==> src/rtl/scan_8seg.sv <==
// Time-multiplexed scan controller for a bank of common-cathode 8-segment digits.
// Optional leading-zero blanking: define SCAN_8SEG_LZB_EN.
module scan_8seg #(
  parameter int DIGITS   = 4,
  parameter int PRESCALE = 1000,
  parameter int BLANK    = 16
) (
  input  logic                  clk,
  input  logic                  rst,
  input  logic                  en,
  input  logic [4*DIGITS-1:0]   value,
  input  logic [DIGITS-1:0]     dots,
  input  logic                  load,
  output logic [3:0]            tetrade,
  output logic                  dot,
  output logic                  oe,
  output logic [DIGITS-1:0]     digit_sel,
  output logic                  frame
);
  localparam int CW = $clog2(PRESCALE);
  localparam int DW = (DIGITS > 1) ? $clog2(DIGITS) : 1;
  localparam logic [CW-1:0] CNT_LAST = CW'(PRESCALE - 1);
  localparam logic [DW-1:0] DIG_LAST = DW'(DIGITS - 1);

  typedef enum logic [1:0] {S_IDLE, S_BLANK, S_SHOW} state_t;

  state_t              state, nxt_state;
  logic [CW-1:0]       cnt, nxt_cnt;
  logic [DW-1:0]       dig, nxt_dig;
  logic [4*DIGITS-1:0] pv, nxt_pv, shv, nxt_shv;
  logic [DIGITS-1:0]   pd, nxt_pd, shd, nxt_shd;
  logic                pvalid, nxt_pvalid;

  logic [3:0]          o_tet;
  logic                o_dot, o_oe, o_frame;
  logic [DIGITS-1:0]   o_sel;
  logic                last_cnt, bnd;

  assign last_cnt = (cnt == CNT_LAST);
  assign bnd      = last_cnt && (dig == DIG_LAST);

  always_ff @(posedge clk) begin
    if (rst) begin
      state     <= S_IDLE;
      cnt       <= '0;
      dig       <= '0;
      pv        <= '0;
      pd        <= '0;
      pvalid    <= 1'b0;
      shv       <= '0;
      shd       <= '0;
      tetrade   <= '0;
      dot       <= 1'b0;
      oe        <= 1'b0;
      digit_sel <= '0;
      frame     <= 1'b0;
    end else begin
      state     <= nxt_state;
      cnt       <= nxt_cnt;
      dig       <= nxt_dig;
      pv        <= nxt_pv;
      pd        <= nxt_pd;
      pvalid    <= nxt_pvalid;
      shv       <= nxt_shv;
      shd       <= nxt_shd;
      tetrade   <= o_tet;
      dot       <= o_dot;
      oe        <= o_oe;
      digit_sel <= o_sel;
      frame     <= o_frame;
    end
  end

  always_comb begin
    nxt_state  = state;
    nxt_cnt    = cnt;
    nxt_dig    = dig;
    nxt_pv     = pv;
    nxt_pd     = pd;
    nxt_pvalid = pvalid;
    nxt_shv    = shv;
    nxt_shd    = shd;
    case (state)
      S_IDLE: begin
        nxt_cnt    = '0;
        nxt_dig    = '0;
        nxt_pvalid = 1'b0;
        if (load) begin
          nxt_shv = value;
          nxt_shd = dots;
        end
        if (en) nxt_state = (BLANK > 0) ? S_BLANK : S_SHOW;
      end
      default: begin
        if (!en) begin
          // Leaving the scan: whatever was pending becomes the displayed value.
          nxt_state  = S_IDLE;
          nxt_cnt    = '0;
          nxt_dig    = '0;
          nxt_pvalid = 1'b0;
          if (load) begin
            nxt_shv = value;
            nxt_shd = dots;
          end else if (pvalid) begin
            nxt_shv = pv;
            nxt_shd = pd;
          end
        end else begin
          if (bnd) begin
            nxt_pvalid = 1'b0;
            if (load) begin
              nxt_shv = value;
              nxt_shd = dots;
            end else if (pvalid) begin
              nxt_shv = pv;
              nxt_shd = pd;
            end
          end else if (load) begin
            nxt_pv     = value;
            nxt_pd     = dots;
            nxt_pvalid = 1'b1;
          end
          if (last_cnt) begin
            nxt_cnt = '0;
            nxt_dig = (dig == DIG_LAST) ? '0 : dig + 1'b1;
          end else begin
            nxt_cnt = cnt + 1'b1;
          end
          nxt_state = (int'(nxt_cnt) < BLANK) ? S_BLANK : S_SHOW;
        end
      end
    endcase
  end

  // Outputs are derived from next-cycle state so the registers line up with it.
  always_comb begin
    o_tet   = '0;
    o_dot   = 1'b0;
    o_oe    = 1'b0;
    o_sel   = '0;
    o_frame = (nxt_state != S_IDLE) && (nxt_dig == DIG_LAST) && (nxt_cnt == CNT_LAST);
`ifdef SCAN_8SEG_LZB_EN
    begin
      logic allz;
      allz = 1'b1;
      for (int i = DIGITS - 1; i >= 0; i--) begin
        allz = allz && (nxt_shv[4*i +: 4] == 4'd0) && !nxt_shd[i];
        if (nxt_state == S_SHOW && nxt_dig == DW'(i)) begin
          o_tet = nxt_shv[4*i +: 4];
          o_dot = nxt_shd[i];
          if (!(allz && i != 0)) begin
            o_oe     = 1'b1;
            o_sel[i] = 1'b1;
          end
        end
      end
    end
`else
    for (int i = 0; i < DIGITS; i++) begin
      if (nxt_state == S_SHOW && nxt_dig == DW'(i)) begin
        o_tet    = nxt_shv[4*i +: 4];
        o_dot    = nxt_shd[i];
        o_oe     = 1'b1;
        o_sel[i] = 1'b1;
      end
    end
`endif
  end
endmodule

==> config.mk <==
export PLATFORM = asap7
export DESIGN_NAME = scan_8seg
export DESIGN_NICKNAME = d
export VERILOG_FILES = /design/src/rtl/scan_8seg.sv
export SDC_FILE = /design/constraint.sdc
export NUM_CORES = 1
export LEC_CHECK = 0
export BUFFER_PORTS_ARGS = -buffer_cell BUFx2_ASAP7_75t_R
export CAP_MARGIN = 20
export CORE_UTILIZATION = 49
export CORNER = WC
export CTS_CLUSTER_SIZE = 24
export DETAILED_ROUTE_END_ITERATION = 8
export PLACE_DENSITY = 0.7
export SKIP_CTS_REPAIR_TIMING = 1
export SKIP_LAST_GASP = 1
export SLEW_MARGIN = 10
export SYNTH_ARGS = -nofsm -noshare
export SYNTH_HDL_FRONTEND = slang
export SYNTH_SLANG_ARGS = --single-unit
==> constraint.sdc <==
# times in ps, capacitances in fF
create_clock -name clk -period 610 [get_ports clk]
set_clock_uncertainty 15 [all_clocks]
set_input_delay 122 -clock clk [delete_from_list [all_inputs] [get_ports clk]]
set_output_delay 122 -clock clk [all_outputs]
set_load 3 [all_outputs]
==> results.yml, run 1 <==
clock_tree:
  cts_tree: "built"
  clk_latency_ps: 94
  cts.clk_slew.worst_paths_ps: 50
  cts.sinks: 65
  numCtsBuffers: 9
  htree_levels: 3
  clock_path_buffers: 2
  cts_root_buffer: "BUFx2"
route:
  drt_iter0_drc: 85
  drt_pass1_iterations: 3
  wire_per_inst_um: 1.89
  ant_nets: 0
  routed_wirelength_um: 889
  drc: 0
  routed-via-count: 3399
  avgViaCountPerCell: 7.22
die:
  initial_core_util_pct: 50.7
  core_area_um2: 96.6
  die_x_um: 12.0
  ios: 35
  dieHeight_um: 12.0
  die_area_um2: 144
  num_rows: 36
logic_synthesis:
  yosysSeqAreaShare_pct: 38.7
  syn-cell-area_um2: 49.0
  avgSynthCellArea_um2: 0.126
  syn_inst: 388
  synthArstFlopShare_pct: 0
  ys_ff_latch: 65
  ys.flop_type: "DFFHQNx1"
  synth_area_leader_cell: "DFFHQNx1"
  netlist_top_cells_count: "65 x DFFHQNx1, 43 x INVx1, 39 x BUFx2"
  synth_warnings: 1
  synth_top_area_share_pct: 38.7
  synth_cell_types: 30
  synthTopCellsByArea: "DFFHQNx1 39%, OA211x2 6.9%, OAI21x1 6.9%"
  synth.most_common_cell: "DFFHQNx1"
  synthesis.nets: 412
timing:
  period_share_pct: 94.1
  setup_ws_ps: 36.0
  holdWs_ps: 55.9
  setup-tns-final_ps: 0
  slew_headroom_pct: 30.3
  slew_viol_final: 0
  rsz0062_at_grt: "no"
  worstMarginPinSlew_ps: 223
  finalSetupViolCount: 0
  max_freq_ghz: 1.74
  min_period_ps: 574
  hold_viol_final: 0
worst_setup_path:
  crit_chain: "OR3x1 > OR4x1 > OAI21x1 > BUFx2 > OAI21x1 > OAI21x1 > AO22x1 > OA21x2"
  crit_path_top_delay_cell: "DFFHQNx1"
  crit_arrival_ps: 632
  r2r_slack_ps: 36
  r2r_start: "cnt[9]"
  critPathMaxFanout: 12
  r2r_end: "tetrade[0]"
  endpoint_kind: "register"
  r2r_cells: 8
  slowest_delay_ps: 109
  crit_top_cell: "OAI21x1"
  critPathRequiredTime_ps: 668
  worstSetupPathType: "register to register"
  startpoint_type: "register"
  startpoint: "cnt[9]"
hold_path:
  worstHoldPathType: "input pin to register"
  hold_path_depth: 2
  hp-start: "value[12]"
  worst_hold_path.endpoint: "pv[12]"
power_and_ir_drop:
  power_density_nw_per_um2: 3610
  irDropWorstVdd_mv: 1.38
  p_leak_nw: 629
  p_total_mw: 0.188
global_route:
  grt_max_degree: 49
  grt.busiest_layer: "M2"
  grt_usage_pct: 7.60
  grt_pass1_vias: 3091
  grt_use_m2_pct: 18.9
  grt-ovfl-total: 0
  grt_use_m4_pct: 1.93
  grt_pass1_wl_mm: 1.46
  use_m3_pct: 13.7
place:
  dpl-instance-area_um2: 50.6
  dpl_worst_slack_ps: 43.1
  port_buffers: 34
  dp.cells: 456
  dp_hpwl_um: 611
  place_congestion: 0.531
final_layout:
  utilization_pct: 53.8
  syn_to_final_growth_pct: 6.10
  antenna_cells: 0
  fin_cells: 471
  layout-drive-gt1-share_pct: 35.8
  final_area_um2: 52.0
  fill_cells: 513
  nNetsFinal: 419
job:
  drv_cap: 0
status:
  run_status: "finished clean"
## per-layer routing
metal,wire (µm),vias up
M1,-,1361
M2,396,1863
M3,407,147
M4,55,28
M5,29,0
M6,0,0
M7,0,-
## layout by cell type, fill, tap and decap left out, types with 3 or more instances in the layout
master     n
AND2x2    24
AND3x1    15
AND4x1     3
AND5x1     5
AO21x1     5
AO22x1    12
AO32x1    20
BUFx2     54
BUFx4f     4
DFFHQNx1  65
INVx1     42
NAND2x1   36
OA211x2   29
OA21x2    15
OAI21x1   29
OR2x2      3
OR3x1     11
OR4x1      4
OR5x1      7
XOR2x2     3
## sequential cells by signal, indices dropped and copies added, names as in the netlist, 2 cells and up
| name | count |
|---|---|
| cnt | 10 |
| dig | 2 |
| digit_sel | 4 |
| pd | 4 |
| pv | 16 |
| shd | 4 |
| shv | 16 |
| tetrade | 4 |
## power breakdown
part / switching [mW] / internal (mW) / total (mW)
Combinational: 0.0119 / 0.0105 / 0.0228
Clock: 0.0337 / 0.0267 / 0.0604
Sequential: 0.00174 / 0.103 / 0.105
Total: 0.0473 / 0.140 / 0.188
## worst max-delay path, delay by kind of cell, from the launching register on
family	cells	cell delay, ps
AO/OA/AOI/OAI	5	198
AND/OR/NAND/NOR	2	143
flip-flops	1	109
buffers and inverters	1	86
## logic make-up after synthesis
logic type                synth area share [%]
AOI/OAI and AO/OA                         26.2
and+or+nand+nor                           21.9
DFF                                       38.7
buffers and inverters                     11.8
xor gates and xnor gates                  1.31
## worst max path at each step
stage | endpoint | slack, ps | depth (start not counted)
2_1_floorplan | tetrade[0] | 102 | 10
3_3_place_gp | tetrade[1] | 43 | 8
3_5_place_dp | tetrade[0] | 43 | 8
4_1_cts | tetrade[0] | 37 | 8
5_1_grt | tetrade[2] | 17 | 8
6_report | tetrade[0] | 36 | 8
## layout make-up
class	instances	area, µm²	share of cell area [%]
flip-flops and latches	65	19.0	36.5
repair buffers	46	3.40	6.54
clock inverters	1	0.0729	0.140
inverters	43	1.90	3.65
clock buffers	14	1.33	2.55
well taps	72	2.10	4.04
multi-input cells	230	24.2	46.6
No activity file was read; power rests on OpenSTA's default activity.
==> run 2: changes to the inputs <==
Settings changed: BUFFER_PORTS_ARGS -buffer_cell BUFx2_ASAP7_75t_R to -buffer_cell BUFx3_ASAP7_75t_R, PLACE_DENSITY 0.7 to 0.76.
==> run 2 against run 1 <==
  * First-iteration DRC count grew 40%
  * Clock-buffer cell count grew 2
  * Total power grew 3.8%
  * Final area grew 1.4%
  * Sequential power is essentially flat
==> results.yml, run 2 (same netlist as run 1, synthesis figures left out) <==
worst_setup_path:
  slowest_delay_ps: 114
  worstSetupPathType: "register to register"
  endpoint_kind: "register"
  crit_arrival_ps: 629
  crit_path_top_delay_cell: "DFFHQNx1"
  r2r_slack_ps: 44
  critPathMaxFanout: 15
  critPathRequiredTime_ps: 673
  startpoint_type: "register"
  crit_chain: "OR3x1 > OR4x1 > OAI21x1 > BUFx3 > OA21x2 > OA21x2 > OR4x1 > AND2x4"
  r2r_cells: 8
route:
  avgViaCountPerCell: 7.11
  wire_per_inst_um: 1.79
  routed-via-count: 3356
  drc: 0
  ant_nets: 0
  routed_wirelength_um: 844
  drt_pass1_iterations: 4
  drt_iter0_drc: 119
timing:
  max_freq_ghz: 1.77
  min_period_ps: 566
  slew_viol_final: 0
  hold_viol_final: 0
  period_share_pct: 92.8
  slew_headroom_pct: 29.2
  setup-tns-final_ps: 0
  setup_ws_ps: 44.0
  rsz0062_at_grt: "no"
  finalSetupViolCount: 0
  worstMarginPinSlew_ps: 226
place:
  place_congestion: 0.526
  dp.cells: 456
  dp_hpwl_um: 596
  dpl_worst_slack_ps: 42.1
  dpl-instance-area_um2: 51.1
  port_buffers: 34
final_layout:
  antenna_cells: 0
  syn_to_final_growth_pct: 7.56
  final-seq-area_um2: 19.0
  final_area_um2: 52.7
  mostFrequentLayoutCells: "65 x DFFHQNx1, 42 x INVx1, 36 x NAND2x1, 35 x BUFx3"
  nNetsFinal: 419
  layout_commonest_cell: "DFFHQNx1"
  reg_top3: "pv (16), shv (16), cnt (10)"
  layout-drive-gt1-share_pct: 36.0
  fin_cells: 472
  multiInputGateArea_um2: 24.2
  fill_cells: 502
status:
  run_status: "finished clean"
clock_tree:
  htree_levels: 3
  cts.sinks: 65
  clock_path_buffers: 2
  cts_root_buffer: "BUFx2"
  cts.clk_slew.worst_paths_ps: 49
  numCtsBuffers: 9
  cts_tree: "built"
  clk_latency_ps: 97
job:
  drv_cap: 0
power_and_ir_drop:
  switching_power_mw: 0.0476
  pwr-share-comb_pct: 12.1
  clockPowerShare_pct: 34.3
  power_density_nw_per_um2: 3700
  p_int_mw: 0.147
  swShare_pct: 24.5
  pwr-share-seq_pct: 53.7
  irDropWorstVdd_mv: 1.64
  p_leak_nw: 655
hold_path:
  hold_path_depth: 2
  worstHoldPathType: "input pin to register"
global_route:
  grt_max_degree: 49
  grt_pass1_vias: 3184
  grt_pass1_wl_mm: 1.40
  grt_usage_pct: 7.33
  grt-ovfl-total: 0
die:
  core_area_um2: 96.6
  dieHeight_um: 12.0
  initial_core_util_pct: 50.7
  die_area_um2: 144
  num_rows: 36
  die_x_um: 12.0
  ios: 35
## run 2: worst paths after layout
kind             from  endpoint
max            cnt[8]       dot
min          value[8]     pv[8]
max reg2reg    cnt[8]       dot
min reg2reg    shv[8]    shv[8]
## run 2: power groups by stage
stage,Clock [mW],Combinational [mW],Sequential [mW]
detailed placement,0,0.0234,0.109
global placement,0,0.0232,0.109
CTS,0.0678,0.0235,0.105
global route,0.0711,0.0247,0.105
finish,0.0668,0.0235,0.105
floorplan,0,0.0201,0.108
## run 2: through the flow
stage	power (mW)	util [%]	hold slack, ps
after floorplan	0.129	-	80.8
after detailed placement	0.132	52.9	83.6
after CTS	0.196	54.6	47.9
after global routing	0.201	54.6	40.9
after global placement	0.132	52.9	82.4
final	0.195	54.6	51.9
## run 2: final cells by class
cell class | count | area share [%]
well taps | 72 | 3.98
inverters | 43 | 3.60
repair buffers | 46 | 7.42
clock buffers | 16 | 3.04
multi-input cells | 230 | 46.0
flip-flops and latches | 65 | 36.0
## run 2: worst max-delay path, delay by kind of cell (launching register included)
| kind | cells | cell delay (ps) |
|---|---|---|
| simple gates | 4 | 205 |
| compound gates | 3 | 140 |
| buf+inv | 1 | 72 |
| flops | 1 | 114 |
## run 2: metal layers
layer	vias to the layer above	share of wire (%)	wire, µm	GRT usage, %
M2	1808	41	343	16.3
M1	1362	-	-	-
M5	0	3.4	29	2.69
M6	0	0	0	0
M4	32	7.1	60	2.74
M7	-	0	0	0
M3	154	49	411	14.1
